$ cat src/rtl/timer_cnt_ctrl_if.sv
// Control/status bundle between the APB timer register block and the count-enable generator.
// The register block is the master; timer_cnt_ctrl is the slave.
interface timer_cnt_ctrl_if;
    logic       timer_en;
    logic       div_en;
    logic [3:0] div_val;
    logic       halt_req;
    logic       dbg_mode;
    logic       int_en;
    logic       int_st;
    logic       cnt_en;
    logic       halt_ack;
    logic       tim_int;

    modport master (
        output timer_en,
        output div_en,
        output div_val,
        output halt_req,
        output dbg_mode,
        output int_en,
        output int_st,
        input  cnt_en,
        input  halt_ack,
        input  tim_int
    );

    modport slave (
        input  timer_en,
        input  div_en,
        input  div_val,
        input  halt_req,
        input  dbg_mode,
        input  int_en,
        input  int_st,
        output cnt_en,
        output halt_ack,
        output tim_int
    );
endinterface

$ cat src/rtl/timer_cnt_ctrl.sv
// Count-enable generator for the 64-bit APB timer: prescaler, RUN/HALT state machine,
// debug halt acknowledge and registered interrupt line.
module timer_cnt_ctrl #(
    parameter int DIV_MAX = 8,
    parameter int PCNT_W  = 8
) (
    input  logic             clk,
    input  logic             rst_n,
    timer_cnt_ctrl_if.slave  ctrl
);

    typedef enum logic [1:0] {
        IDLE = 2'd0,
        RUN  = 2'd1,
        HALT = 2'd2
    } state_t;

    localparam logic [PCNT_W:0]   LIM_ONE  = {{PCNT_W{1'b0}}, 1'b1};
    localparam logic [PCNT_W-1:0] PCNT_ONE = {{(PCNT_W-1){1'b0}}, 1'b1};
    localparam logic [3:0]        DV_MAX   = 4'(DIV_MAX);

    state_t            state;
    state_t            next_state;
    logic [PCNT_W-1:0] pcnt;
    logic [PCNT_W-1:0] limit;
    logic [3:0]        dv;
    logic              halt_c;
    logic              halt_ack_q;
    logic              tim_int_q;
    logic              at_limit;

    assign halt_c = ctrl.halt_req & ctrl.dbg_mode;

    // Out-of-range divide ratios are clamped so the prescaler never needs more than PCNT_W bits.
    always_comb begin
        dv    = (ctrl.div_val > DV_MAX) ? DV_MAX : ctrl.div_val;
        limit = '0;
        if (ctrl.div_en && (dv != 4'd0)) begin
            limit = PCNT_W'((LIM_ONE << dv) - LIM_ONE);
        end
    end

    // >= rather than == so a shrinking limit still wraps within one period.
    assign at_limit = (pcnt >= limit);

    // timer_en=0 wins over halt_c in every state.
    always_comb begin
        next_state = state;
        case (state)
            IDLE: begin
                if (ctrl.timer_en) begin
                    next_state = halt_c ? HALT : RUN;
                end
            end
            RUN: begin
                if (!ctrl.timer_en) begin
                    next_state = IDLE;
                end else if (halt_c) begin
                    next_state = HALT;
                end
            end
            HALT: begin
                if (!ctrl.timer_en) begin
                    next_state = IDLE;
                end else if (!halt_c) begin
                    next_state = RUN;
                end
            end
            default: next_state = IDLE;
        endcase
    end

    // The RUN cycle that samples halt_c still advances the prescaler, so phase survives a halt.
    always_ff @(posedge clk or negedge rst_n) begin
        if (!rst_n) begin
            state      <= IDLE;
            pcnt       <= '0;
            halt_ack_q <= 1'b0;
            tim_int_q  <= 1'b0;
        end else begin
            state      <= next_state;
            halt_ack_q <= (next_state == HALT);
            tim_int_q  <= ctrl.int_en & ctrl.int_st;
            if (next_state == IDLE) begin
                pcnt <= '0;
            end else if (state == RUN) begin
                pcnt <= at_limit ? '0 : (pcnt + PCNT_ONE);
            end
        end
    end

    assign ctrl.cnt_en   = (state == RUN) & at_limit;
    assign ctrl.halt_ack = halt_ack_q;
    assign ctrl.tim_int  = tim_int_q;

endmodule

$ cat src/flat_wrapper.sv
// flat-port wrapper written by rule: the top's interface ports become plain ports
module timer_cnt_ctrl_flat 
#(
    parameter int DIV_MAX = 8,
    parameter int PCNT_W  = 8
)
  (clk, rst_n, ctrl_timer_en, ctrl_div_en, ctrl_div_val, ctrl_halt_req, ctrl_dbg_mode, ctrl_int_en, ctrl_int_st, ctrl_cnt_en, ctrl_halt_ack, ctrl_tim_int);
  timer_cnt_ctrl_if ctrl_i ();
  input  logic clk;
  input  logic rst_n;
  input wire logic [$bits(ctrl_i.timer_en)-1:0] ctrl_timer_en;
  input wire logic [$bits(ctrl_i.div_en)-1:0] ctrl_div_en;
  input wire logic [$bits(ctrl_i.div_val)-1:0] ctrl_div_val;
  input wire logic [$bits(ctrl_i.halt_req)-1:0] ctrl_halt_req;
  input wire logic [$bits(ctrl_i.dbg_mode)-1:0] ctrl_dbg_mode;
  input wire logic [$bits(ctrl_i.int_en)-1:0] ctrl_int_en;
  input wire logic [$bits(ctrl_i.int_st)-1:0] ctrl_int_st;
  output wire logic [$bits(ctrl_i.cnt_en)-1:0] ctrl_cnt_en;
  output wire logic [$bits(ctrl_i.halt_ack)-1:0] ctrl_halt_ack;
  output wire logic [$bits(ctrl_i.tim_int)-1:0] ctrl_tim_int;
  assign ctrl_i.timer_en = ctrl_timer_en;
  assign ctrl_i.div_en = ctrl_div_en;
  assign ctrl_i.div_val = ctrl_div_val;
  assign ctrl_i.halt_req = ctrl_halt_req;
  assign ctrl_i.dbg_mode = ctrl_dbg_mode;
  assign ctrl_i.int_en = ctrl_int_en;
  assign ctrl_i.int_st = ctrl_int_st;
  assign ctrl_cnt_en = ctrl_i.cnt_en;
  assign ctrl_halt_ack = ctrl_i.halt_ack;
  assign ctrl_tim_int = ctrl_i.tim_int;
  timer_cnt_ctrl #(.DIV_MAX(DIV_MAX), .PCNT_W(PCNT_W)) u_core (.clk(clk), .rst_n(rst_n), .ctrl(ctrl_i));
endmodule
$ cat config.mk
export PLATFORM = ihp-sg13g2
export DESIGN_NAME = timer_cnt_ctrl_flat
export DESIGN_NICKNAME = d
export VERILOG_FILES = /design/src/rtl/timer_cnt_ctrl_if.sv /design/src/rtl/timer_cnt_ctrl.sv /design/src/flat_wrapper.sv
export SDC_FILE = /design/constraint.sdc
export NUM_CORES = 1
export LEC_CHECK = 0
export BUFFER_PORTS_ARGS = -buffer_cell sg13g2_buf_2
export CAP_MARGIN = 20
export CORE_UTILIZATION = 30
export CTS_CLUSTER_DIAMETER = 150
export CTS_CLUSTER_SIZE = 5
export DETAILED_ROUTE_END_ITERATION = 8
export PLACE_DENSITY = 0.45
export SLEW_MARGIN = 30
export SYNTH_ARGS = -nofsm -noshare
export SYNTH_HDL_FRONTEND = slang
export SYNTH_SLANG_ARGS = --single-unit
$ cat constraint.sdc
create_clock -name clk -period 1.2 [get_ports clk]
set_input_delay 0.12 -clock clk [delete_from_list [all_inputs] [get_ports clk]]
set_output_delay 0.12 -clock clk [all_outputs]
set_load 0.05 [all_outputs]
$ cat ihp-sg13g2_excerpts/config.mk
# Some lines of ihp-sg13g2/config.mk
# A value set with ?= is a default, which the design's own settings replace.
export DONT_USE_CELLS += \
sg13g2_lgcp_1 \
sg13g2_sighold \
sg13g2_slgcp_1 \
sg13g2_dfrbp_2
export CORE_MARGIN ?= 17.5
export PLACE_DENSITY ?= 0.65
export MIN_ROUTING_LAYER    ?= Metal2
export MAX_ROUTING_LAYER    ?= Metal5
$ cat ihp-sg13g2_excerpts/tech.lef
# Some lines of ihp-sg13g2/lef/sg13g2_tech.lef
LAYER Metal1
  TYPE ROUTING ;
  DIRECTION HORIZONTAL ;
  PITCH 0.42 ;
  WIDTH 0.16 ;
END Metal1
LAYER Metal2
  TYPE ROUTING ;
  DIRECTION VERTICAL ;
  PITCH 0.48 ;
  WIDTH 0.20 ;
END Metal2
LAYER Metal3
  TYPE ROUTING ;
  DIRECTION HORIZONTAL ;
  PITCH 0.42 ;
  WIDTH 0.20 ;
END Metal3
LAYER Metal4
  TYPE ROUTING ;
  DIRECTION VERTICAL ;
  PITCH 0.48 ;
  WIDTH 0.20 ;
END Metal4
LAYER Metal5
  TYPE ROUTING ;
  DIRECTION HORIZONTAL ;
  PITCH 0.42 ;
  WIDTH 0.20 ;
END Metal5
# Some lines of ihp-sg13g2/lef/sg13g2_stdcell.lef
SITE CoreSite
  CLASS CORE ;
  SIZE 0.48 BY 3.78 ;
END CoreSite
$ cat ihp-sg13g2_excerpts/setRC.tcl
# Some lines of ihp-sg13g2/setRC.tcl
# kohm/um and pF/um, for estimates until the routed wires are extracted.
set_layer_rc -layer Metal2 -resistance 2.53519E-03 -capacitance 1.69121E-04
set_layer_rc -layer Metal3 -resistance 1.54329E-03 -capacitance 1.82832E-04
set_layer_rc -layer Metal4 -resistance 6.31424E-04 -capacitance 1.66454E-04
set_layer_rc -layer Metal5 -resistance 6.84051E-04 -capacitance 8.57431E-05
set_wire_rc -signal -resistance 2.07259E-03 -capacitance 1.73072E-04
set_wire_rc -clock -resistance 2.48603E-03 -capacitance 1.44812E-04
$ cat ihp-sg13g2_excerpts/cells.lib
/* Excerpt of the cell library that the flow read, with its values unchanged. Cells: for some kinds
   of gate, the type with the most instances after synthesis (run 1). Some cells of the worst setup
   path after layout (run 1) are included. Delay tables are given for some arcs of that path, cut to
   the rows and columns near its slews and loads. Further tables are examples, with their first few
   index points only. Other cells, attributes and tables are omitted. */
/* ihp-sg13g2/lib/sg13g2_stdcell_typ_1p20V_25C.lib */
library (sg13g2_stdcell_typ_1p20V_25C) {
  delay_model : table_lookup;
  capacitive_load_unit (1,pf);
  leakage_power_unit : "1pW";
  time_unit : "1ns";
  voltage_unit : "1V";
  nom_temperature : 25;
  nom_voltage : 1.2;
  operating_conditions (sg13g2_stdcell_typ_1p20V_25C) {
    process : 1;
    temperature : 25;
    voltage : 1.2;
  }
  lu_table_template (TIMING_DELAY_7x7ds1) {
    variable_1 : input_net_transition;
    variable_2 : total_output_net_capacitance;
  }
  power_lut_template (passive_POWER_7x1ds1) {
    variable_1 : input_transition_time;
  }
  cell (sg13g2_a21oi_1) {
    area : 9.072;
    cell_leakage_power : 114.477;
    pin (Y) {
      direction : "output";
      function : "!((A1*A2)+B1)";
      timing () {
        related_pin : "A2";
        timing_sense : negative_unate;
        timing_type : combinational;
        cell_fall (TIMING_DELAY_7x7ds1) {
          index_1 ("0.0966, 0.174, 0.3294");
          index_2 ("0.001, 0.0234");
          values ( \
            "0.0725252, 0.175583", \
            "0.0914559, 0.207923", \
            "0.117786, 0.261257" \
          );
        }
      }
    }
    pin (A1) {
      direction : "input";
      capacitance : 0.00301392;
    }
    pin (A2) {
      direction : "input";
      capacitance : 0.00304949;
    }
    pin (B1) {
      direction : "input";
      capacitance : 0.00287829;
    }
  }
  cell (sg13g2_buf_8) {
    area : 23.5872;
    pin (X) {
      direction : "output";
      function : "A";
      timing () {
        related_pin : "A";
        timing_sense : positive_unate;
        timing_type : combinational;
        cell_fall (TIMING_DELAY_7x7ds1) {
          index_1 ("0.0186, 0.0966");
          index_2 ("0.001, 0.1872");
          values ( \
            "0.0630408, 0.128584", \
            "0.100198, 0.166951" \
          );
        }
      }
    }
    pin (A) {
      direction : "input";
      capacitance : 0.00856578;
    }
  }
  cell (sg13g2_dfrbpq_1) {
    area : 48.9888;
    cell_leakage_power : 510.516;
    pin (Q) {
      direction : "output";
      function : "IQ";
    }
    pin (CLK) {
      direction : "input";
      capacitance : 0.00276968;
      internal_power () {
        rise_power (passive_POWER_7x1ds1) {
          index_1 ("0.0186, 0.0966, 0.174");
          values ( \
            "0.0110468, 0.0106605, 0.0106869" \
          );
        }
      }
    }
    pin (D) {
      direction : "input";
      capacitance : 0.00141962;
    }
    pin (RESET_B) {
      direction : "input";
      capacitance : 0.00508666;
    }
    ff (IQ,IQN) {
      clear : "RESET_B'";
      clocked_on : "CLK";
      next_state : "D";
    }
  }
  cell (sg13g2_dfrbpq_2) {
    area : 50.8032;
    pin (Q) {
      direction : "output";
      function : "IQ";
      timing () {
        related_pin : "CLK";
        timing_sense : non_unate;
        timing_type : rising_edge;
        cell_fall (TIMING_DELAY_7x7ds1) {
          index_1 ("0.0186, 0.0966");
          index_2 ("0.001, 0.0468, 0.078");
          values ( \
            "0.166796, 0.229169, 0.264228", \
            "0.204373, 0.266674, 0.301771" \
          );
        }
      }
    }
    pin (CLK) {
      direction : "input";
      capacitance : 0.00277906;
    }
    pin (D) {
      direction : "input";
      capacitance : 0.00142328;
    }
    pin (RESET_B) {
      direction : "input";
      capacitance : 0.00513072;
    }
    ff (IQ,IQN) {
      clear : "RESET_B'";
      clocked_on : "CLK";
      next_state : "D";
    }
  }
  cell (sg13g2_inv_1) {
    area : 5.4432;
    cell_leakage_power : 63.0032;
    pin (Y) {
      direction : "output";
      function : "!(A)";
    }
    pin (A) {
      direction : "input";
      capacitance : 0.00286745;
    }
  }
  cell (sg13g2_nand2_1) {
    area : 7.2576;
    cell_leakage_power : 81.2456;
    pin (Y) {
      direction : "output";
      function : "!(A*B)";
    }
    pin (A) {
      direction : "input";
      capacitance : 0.00288593;
    }
    pin (B) {
      direction : "input";
      capacitance : 0.00297812;
    }
  }
  cell (sg13g2_nor4_2) {
    area : 21.7728;
    pin (Y) {
      direction : "output";
      function : "!(A+B+C+D)";
      timing () {
        related_pin : "D";
        timing_sense : negative_unate;
        timing_type : combinational;
        cell_rise (TIMING_DELAY_7x7ds1) {
          index_1 ("0.0186, 0.0966, 0.174");
          index_2 ("0.001, 0.0468");
          values ( \
            "0.0622659, 0.339914", \
            "0.0865372, 0.365531", \
            "0.10441, 0.392836" \
          );
        }
      }
    }
    pin (A) {
      direction : "input";
      capacitance : 0.00575888;
    }
    pin (B) {
      direction : "input";
      capacitance : 0.00571716;
    }
    pin (C) {
      direction : "input";
      capacitance : 0.00567206;
    }
    pin (D) {
      direction : "input";
      capacitance : 0.00553397;
    }
  }
  cell (sg13g2_o21ai_1) {
    area : 9.072;
    pin (Y) {
      direction : "output";
      function : "!((A1+A2)*B1)";
      timing () {
        related_pin : "A1";
        timing_sense : negative_unate;
        timing_type : combinational;
        cell_fall (TIMING_DELAY_7x7ds1) {
          index_1 ("0.0186, 0.0966");
          index_2 ("0.001, 0.0234");
          values ( \
            "0.0463427, 0.141384", \
            "0.0732122, 0.176555" \
          );
        }
      }
    }
    pin (A1) {
      direction : "input";
      capacitance : 0.00337155;
    }
    pin (A2) {
      direction : "input";
      capacitance : 0.0033406;
    }
    pin (B1) {
      direction : "input";
      capacitance : 0.00320963;
    }
  }
}
======== Use of the excerpt's cells after synthesis (run 1) ========
instances and area
  library cell                   number  area of all instances (sq um)
  nand2_1                        15      108.9
  dfrbpq_1                       11      538.9
  inv_1                          8       43.5
  a21oi_1                        7       63.5
  o21ai_1                        6       54.4
  nor4_2                         1       21.8
  types not in the excerpt (17)  57      582.4
  total                          105     1413.4

======== Worst setup path after layout (run 1), arc by arc ========
With extracted wires. A load is pins plus wire; the timer also models wire resistance, so a delay can differ from the table's value at that load.
start of the path
  kind .................................... reg-to-output
  clock arrival at the launching flip-flop .. 0.1675 ns
arcs
  library cell  pins      edges         wire delay to the input (ns)  input slew (ns)  fanout  output load (pF)  arc delay (ns)  output arrival (ns)
  dfrbpq_2      CLK -> Q  rise -> fall  0.0000                        0.0679           5       0.0212            0.2178          0.3853
  nor2b_1       A -> Y    fall -> rise  0.0004                        0.0451           1       0.0047            0.0656          0.4513
  o21ai_1       A1 -> Y   rise -> fall  0.0000                        0.0600           1       0.0040            0.0737          0.5251
  a221oi_1      B1 -> Y   fall -> rise  0.0000                        0.0463           2       0.0080            0.1683          0.6934
  a21oi_1       A2 -> Y   rise -> fall  0.0001                        0.1646           1       0.0083            0.1266          0.8201
  nor4_2        D -> Y    fall -> rise  0.0001                        0.0802           1       0.0073            0.1198          0.9399
  nor4_2        D -> Y    rise -> fall  0.0001                        0.1255           1       0.0106            0.0694          1.0094
  buf_8         A -> X    fall -> fall  0.0001                        0.0450           1       0.0524            0.0936          1.1031
at the end point
  arrival ................................. 1.1036 ns
  required time ........................... 1.0800 ns
  setup slack ............................. -0.0236 ns

==> flow_metrics.env, run 1 <==
export IMPL_crit_type="reg -> out"
export IMPL_tightest_slew_ns=0.264
export IMPL_nNetsFinal=160
export IMPL_maxCapViolCount=0
export IMPL_clock_latency_ns=0.17
export IMPL_max_clock_path_buffers=2
export IMPL_layout_commonest_cell="buf_1"
export IMPL_post_route_period_util_pct=102
export IMPL_p_clk_share_pct=17.4
export IMPL_dr_pass1_iters=4
export IMPL_start_kind="flop"
export IMPL_rsz0062_at_grt="true"
export IMPL_n_antenna_cell=0
export IMPL_holdBufCountCts=0
export IMPL_synth_cell_types=23
export IMPL_status="complete, but fails checks"
export IMPL_end_kind="output port"
export IMPL_ff2ff_path_depth=13
export IMPL_combPwrFrac_pct=17.2
export IMPL_vias_per_cell=5.84
export IMPL_path_buf_inv=1
export IMPL_cp_data_required_time_ns=1.08
export IMPL_wl_um=3220
export IMPL_grt_total_usage_pct=4.25
export IMPL_min_path_type="in -> reg"
export IMPL_cts_num_sinks=11
export IMPL_grt_antenna_before_repair=0
export IMPL_final_setup_tns_ns=-0.0777
export IMPL_dp_hpwl_um=2500
export IMPL_power_density_nw_per_um2=438
export IMPL_drt_iter0_markers=52
export IMPL_h_tree_depth=1
export IMPL_cpPeakStageDelay_ns=0.22
export IMPL_start_util_pct=32.3
export IMPL_power_total_mw=0.799
export IMPL_die_area_um2=10700
export IMPL_clk_pin_slew_ns=0.08
export IMPL_crit_arrival_ns=1.10
export IMPL_cp_common_cell="nor4_2"
export IMPL_slew_viol_final=0
export IMPL_io_buffers=14
export IMPL_layout_min_cycle_time_ns=1.22
export IMPL_path_max_fanout=5
export IMPL_routedWlPerCell_um=21.9
export IMPL_die_y_um=104
export IMPL_power_leakage_nw=166
export IMPL_syn_inst=105
export IMPL_failed_checks="negative setup slack"
export IMPL_fmax_ghz=0.817
export IMPL_ys_seq_elements=11
export IMPL_final_cell_mix="buf_1, buf_2, nand2_1"
export IMPL_hold_violations=0
export IMPL_core_rowCount=17
export IMPL_num_vias=858
export IMPL_grt_pass1_wl_um=5020
export IMPL_cts_tree="done"
export IMPL_dp_cells=131
export IMPL_cp_depth=7
export IMPL_drtAntennaViolNets=0
export IMPL_grt_max_degree=9
export IMPL_grt_pass1_vias=822
export IMPL_p_sw_mw=0.169
export IMPL_pwr_share_seq_pct=65.4
export IMPL_worstPathCellList="nor2b_1 -> o21ai_1 -> a221oi_1 -> a21oi_1 -> nor4_2 -> nor4_2 -> buf_8"
export IMPL_cts_root_buf="buf_2"
export IMPL_grt_overflow_total=0
export IMPL_synthesis_nets=117
export IMPL_n_fill_cell=289
export IMPL_place_gp_congestion=0.489
export IMPL_cpLargestDelayFamily="compound AO/OA/AOI/OAI gates"
export IMPL_finalNonFillerCells=147
export IMPL_fin_ws_ns=-0.0237
export IMPL_ir_worst_vdd_mv=5.38
export IMPL_syn_area_um2=1410
export IMPL_drc=0
export IMPL_area_delta_synth_final_pct=29.1
export IMPL_postPlaceCellArea_um2=1650
export IMPL_syn_avg_cell_area_um2=13.5
export IMPL_numCtsBuffers=3
export IMPL_drive_gt1_share_pct=21.8
export IMPL_fin_skew_ns=0.00621
export IMPL_setup_viol=4
export IMPL_n_tap_cell=0
export IMPL_core_um2=4380
export IMPL_power_internal_mw=0.630
export IMPL_worstHoldPathCells=2
export IMPL_fanout_violations=0
export IMPL_slew_headroom_pct=89.5
export IMPL_io_pins=15
export IMPL_postLayoutCellArea_um2=1830
export IMPL_cp_slowest_cell="dfrbpq_2"
export IMPL_p_sw_share_pct=21.1
export IMPL_yosys_warnings=1
export IMPL_fp_dieW_um=104
export IMPL_seq_area_frac_synth_pct=38.1
## sequential cells by signal (all words and copies together) (netlist names)
name,flops
u_core.ctrl.halt_ack,1
u_core.state,1
u_core.pcnt,8
u_core.ctrl.tim_int,1
## worst reg2reg max path, delay by kind of cell, from the launching register on
| family | cells | stage delay [ns] |
|---|---|---|
| flops | 1 | 0.23 |
| simple gates | 4 | 0.29 |
| buf+inv | 9 | 0.59 |
## power by group through the flow
stage	clock, mW	sequential (mW)	combinational [mW]
after floorplan	0	0.535	0.0633
after global placement	0	0.528	0.120
after detailed placement	0	0.529	0.121
after CTS	0.146	0.522	0.126
after global routing	0.163	0.522	0.151
final	0.139	0.523	0.137
## path summary, 6_finish.rpt
path	from	end	slack (ns)
setup / recovery	u_core.pcnt[2]$_DFFE_PN0P_	ctrl_cnt_en	-0.02
hold / removal	ctrl_int_en	u_core.ctrl.tim_int$_DFF_PN0_	0.08
setup reg to reg	u_core.pcnt[1]$_DFFE_PN0P_	u_core.pcnt[2]$_DFFE_PN0P_	-0.02
hold reg to reg	u_core.pcnt[3]$_DFFE_PN0P_	u_core.pcnt[3]$_DFFE_PN0P_	0.35
max in group asynchronous	rst_n	u_core.pcnt[2]$_DFFE_PN0P_	0.75
min in group asynchronous	rst_n	u_core.pcnt[6]$_DFFE_PN0P_	0.13
## through the flow
step | utilization (%) | worst slack, ns | hold slack, ns
after global routing | 41.7 | -0.155 | 0.0639
after detailed placement | 37.6 | -0.0500 | 0.273
after CTS | 39.4 | -0.0297 | 0.0758
final | 41.7 | -0.0237 | 0.0840
after floorplan | - | 0.0523 | 0.207
after global placement | 37.6 | -0.0581 | 0.271
## synth_stat cells
library cell	count	area (um2)
buf_2	1	9.07
nor2b_1	5	45.4
nor4_1	3	32.7
nand2b_1	1	9.07
nand2_1	15	109
and3_1	1	12.7
and2_1	4	36.3
a21oi_1	7	63.5
or2_1	2	18.1
a21o_1	1	12.7
buf_4	1	14.5
nand4_1	2	21.8
nor4_2	1	21.8
nor3_1	7	63.5
nand3b_1	10	127
inv_1	8	43.5
buf_1	1	7.26
nor2_1	7	50.8
o21ai_1	6	54.4
dfrbpq_1	11	539
a21oi_2	1	14.5
nand3_1	7	63.5
a221oi_1	3	43.5
## metal layers
layer   GRT usage (%)  up-vias  wire length (um)
Metal2           11.0      383              1880
Metal3           6.59       13              1290
Metal4              0        0                53
Metal5              0        -                 0
Metal1              -      462                 -
## what timing repair did
item,in CTS,in global routing
pin swaps,6,12
endpoints found under the setup margin,8,9
setup buffers,1,12
cloned,0,0
resized for setup,9,4
## cell families after synthesis
family / share of synthesized area, %
compound gates: 13.4
flops: 38.1
simple gates: 43.3
buf+inv: 5.26
## area by class of cell
class                      count  area (um2)  area share (%)
sequential                    11         544            29.8
clock inverter                 1        5.44           0.298
timing repair buffer          41         357            19.6
clock buffer                   3        27.2            1.49
inverter                       8        43.5            2.39
multi-input combinational     83         847            46.4
Power figures use the tool's default switching activity.
==> run 2: changes to the inputs <==
--- a/config.mk
+++ b/config.mk
@@ -5,6 +5,7 @@
 export SDC_FILE = /design/constraint.sdc
 export NUM_CORES = 1
 export LEC_CHECK = 0
+export ABC_AREA = 1
 export BUFFER_PORTS_ARGS = -buffer_cell sg13g2_buf_2
 export CAP_MARGIN = 20
 export CORE_UTILIZATION = 30
==> run 2 against run 1 <==
Final cell count shrank 14%. Synthesized area shrank 9.0%. Register-to-register slack better by 0.10 ns. Sequential share of layout area rose by 4.2 points. Via count is 24% lower. Flip-flop and latch count did not move. Critical endpoint unchanged. Routed wire length fell by 27%. Largest cell class unchanged. The flow now finishes without violations. Largest power group unchanged. Fmax grew 5.2%.
==> flow_metrics.env, run 2 <==
export IMPL_wl_metal2_um=1190
export IMPL_dp_hpwl_um=1800
export IMPL_cts_tree="done"
export IMPL_grt_antenna_before_repair=0
export IMPL_fin_ws_ns=0.0364
export IMPL_min_path_type="in -> reg"
export IMPL_maxCapViolCount=0
export IMPL_dr_pass1_iters=3
export IMPL_crit_type="reg -> out"
export IMPL_drtAntennaViolNets=0
export IMPL_cts_root_buf="buf_2"
export IMPL_worstPathCellList="nand2_2 -> nand2_2 -> nand2_2 -> nand2_2 -> nand2_2 -> nand2_2 -> nand2_2 -> nand2_2 -> a21oi_2 -> nor3_2 -> buf_8"
export IMPL_slew_headroom_pct=91.5
export IMPL_post_route_period_util_pct=97.0
export IMPL_post_route_util_pct=40.8
export IMPL_syn_area_um2=1290
export IMPL_num_vias=650
export IMPL_slew_viol_final=0
export IMPL_status="complete, no violations"
export IMPL_power_leakage_nw=149
export IMPL_cpLargestDelayFamily="simple AND/OR/NAND/NOR gates"
export IMPL_pwr_share_seq_pct=67.2
export IMPL_power_density_nw_per_um2=499
export IMPL_fin_skew_ns=0.00999
export IMPL_layout_commonest_cell="inv_1"
export IMPL_final_cell_mix="inv_1, buf_2, nand2_1"
export IMPL_synth_cell_types=20
export IMPL_die_y_um=100
export IMPL_fp_dieW_um=100
export IMPL_path_max_fanout=3
export IMPL_cp_data_required_time_ns=1.08
export IMPL_hold_violations=0
export IMPL_start_util_pct=32.8
export IMPL_place_gp_congestion=0.513
export IMPL_fmax_ghz=0.859
export IMPL_synth_top_area_share_pct=41.9
export IMPL_netlist_top_cells_count="nand2_1, inv_1, dfrbpq_1"
export IMPL_clock_latency_ns=0.17
export IMPL_area_delta_synth_final_pct=24.4
export IMPL_numCtsBuffers=3
export IMPL_p_sw_mw=0.167
export IMPL_ir_worst_vdd_mv=3.30
export IMPL_n_tap_cell=0
export IMPL_combPwrFrac_pct=16.5
export IMPL_cp_common_cell="nand2_2"
export IMPL_largest_reg_flops=8
export IMPL_grt_pass1_wl_um=3750
export IMPL_core_rowCount=16
export IMPL_cpPeakStageDelay_ns=0.22
export IMPL_seq_area_frac_synth_pct=41.9
export IMPL_whs_ns=0.0806
export IMPL_setup_viol=0
export IMPL_holdBufCountCts=0
export IMPL_p_clk_share_pct=16.3
export IMPL_wl_um=2360
export IMPL_routedWlPerCell_um=18.7
export IMPL_postLayoutCellArea_um2=1600
export IMPL_final_setup_tns_ns=0
export IMPL_vias_per_cell=5.16
export IMPL_die_area_um2=10100
export IMPL_synthesis_nets=108
export IMPL_drc=0
export IMPL_rsz0062_at_grt="true"
export IMPL_ys_seq_elements=11
export IMPL_syn_avg_cell_area_um2=13.4
export IMPL_p_sw_share_pct=20.9
export IMPL_cts_num_sinks=11
export IMPL_cp_slowest_cell="dfrbpq_2"
export IMPL_io_pins=15
export IMPL_end_kind="output port"
export IMPL_power_internal_mw=0.632
export IMPL_drive_gt1_share_pct=36.5
export IMPL_fanout_violations=0
export IMPL_clk_pin_slew_ns=0.07
export IMPL_path_buf_inv=1
export IMPL_grt_max_degree=9
export IMPL_yosys_area_top_type="dfrbpq_1"
export IMPL_n_antenna_cell=0
export IMPL_drt_iter0_markers=26
export IMPL_grt_pass1_vias=692
export IMPL_max_clock_path_buffers=2
export IMPL_postPlaceCellArea_um2=1440
export IMPL_start_kind="flop"
export IMPL_grt_overflow_total=0
export IMPL_top_register="u_core.pcnt"
export IMPL_tightest_slew_ns=0.214
export IMPL_syn_inst=96
export IMPL_crit_arrival_ns=1.04
export IMPL_synthFlopType="dfrbpq_1"
export IMPL_grt_total_usage_pct=3.53
export IMPL_synth_area_leaders="dfrbpq_1, nand2_1, inv_1, a21oi_1, xnor2_1"
export IMPL_core_um2=3920
export IMPL_nNetsFinal=139
export IMPL_synth_most_common_cell="nand2_1"
export IMPL_yosys_warnings=1
export IMPL_metal4_length_um=15
export IMPL_dp_slack_ns=0.0445
export IMPL_layout_min_cycle_time_ns=1.16
export IMPL_metal3_length_um=1160
export IMPL_io_buffers=14
export IMPL_h_tree_depth=1
-- run 2: area by class of cell --
cell class	instances	area, um2
Clock inverter	1	5.44
Inverter	19	112
Multi-Input combinational cell	66	675
Clock buffer	3	27.2
Fill cell	272	2320
Timing Repair Buffer	26	236
Sequential cell	11	544
-- run 2: power groups by stage --
| stage | Sequential (mW) | Combinational, mW | Clock [mW] |
|---|---|---|---|
| global route | 0.537 | 0.147 | 0.155 |
| finish | 0.536 | 0.131 | 0.130 |
| detailed placement | 0.542 | 0.108 | 0 |
| global placement | 0.541 | 0.109 | 0 |
| floorplan | 0.545 | 0.0667 | 0 |
| CTS | 0.534 | 0.119 | 0.136 |
-- run 2: layer usage --
layer   vias up  GRT usage (%)  share of wire [%]
Metal1      369              -                  -
Metal2      277           8.61                 50
Metal3        4           5.85                 49
Metal4        0              0               0.64
Metal5        -              0                  0
-- run 2: worst reg2reg max path: stages (launching register included) --
cell and delay, ns:
dfrbpq_2 0.22, nand2_2 0.08, buf_1 0.08, buf_1 0.06, inv_1 0.03, nand3_1 0.07
buf_4 0.10, nor3_2 0.11, nand2_1 0.08, xnor2_1 0.10, a21oi_1 0.07
-- run 2: cells by family (layout without fill, tap and decap cells) --
kind of cell              count (synthesis)  count (layout)  synth area share [%]
and+or+nand+nor                          42              42                  27.9
AOI/OAI and AO/OA                        19              19                  15.8
buffers and inverters                    19              49                  8.75
DFF                                      11              11                  41.9
xor gates and xnor gates                  5               5                  5.64
-- run 2: what timing repair did --
item	4_1_cts	5_1_grt
setup buffers	3	6
resized for setup	6	8
setup endpoints to repair	1	8
pin swaps	1	8
-- run 2: worst paths after layout --
| path | startpoint | end | slack [ns] | depth (start not counted) |
|---|---|---|---|---|
| max in group asynchronous | rst_n | u_core.ctrl.tim_int$_DFF_PN0_ | 0.76 | 2 |
| setup reg to reg | u_core.pcnt[1]$_DFFE_PN0P_ | u_core.pcnt[7]$_DFFE_PN0P_ | 0.08 | 10 |
| hold reg to reg | u_core.pcnt[6]$_DFFE_PN0P_ | u_core.pcnt[6]$_DFFE_PN0P_ | 0.35 | 2 |
| min in group asynchronous | rst_n | u_core.pcnt[4]$_DFFE_PN0P_ | 0.16 | 1 |
| setup / recovery | u_core.pcnt[1]$_DFFE_PN0P_ | ctrl_cnt_en | 0.04 | 11 |
| hold / removal | ctrl_halt_req | u_core.state[0]$_DFF_PN0_ | 0.08 | 2 |
-- run 2: metrics by stage --
step / std cells / total power [mW]
2_1_floorplan: 96 / 0.611
3_3_place_gp: 113 / 0.650
3_5_place_dp: 113 / 0.650
4_1_cts: 120 / 0.790
5_1_grt: 126 / 0.838
6_report: 126 / 0.798
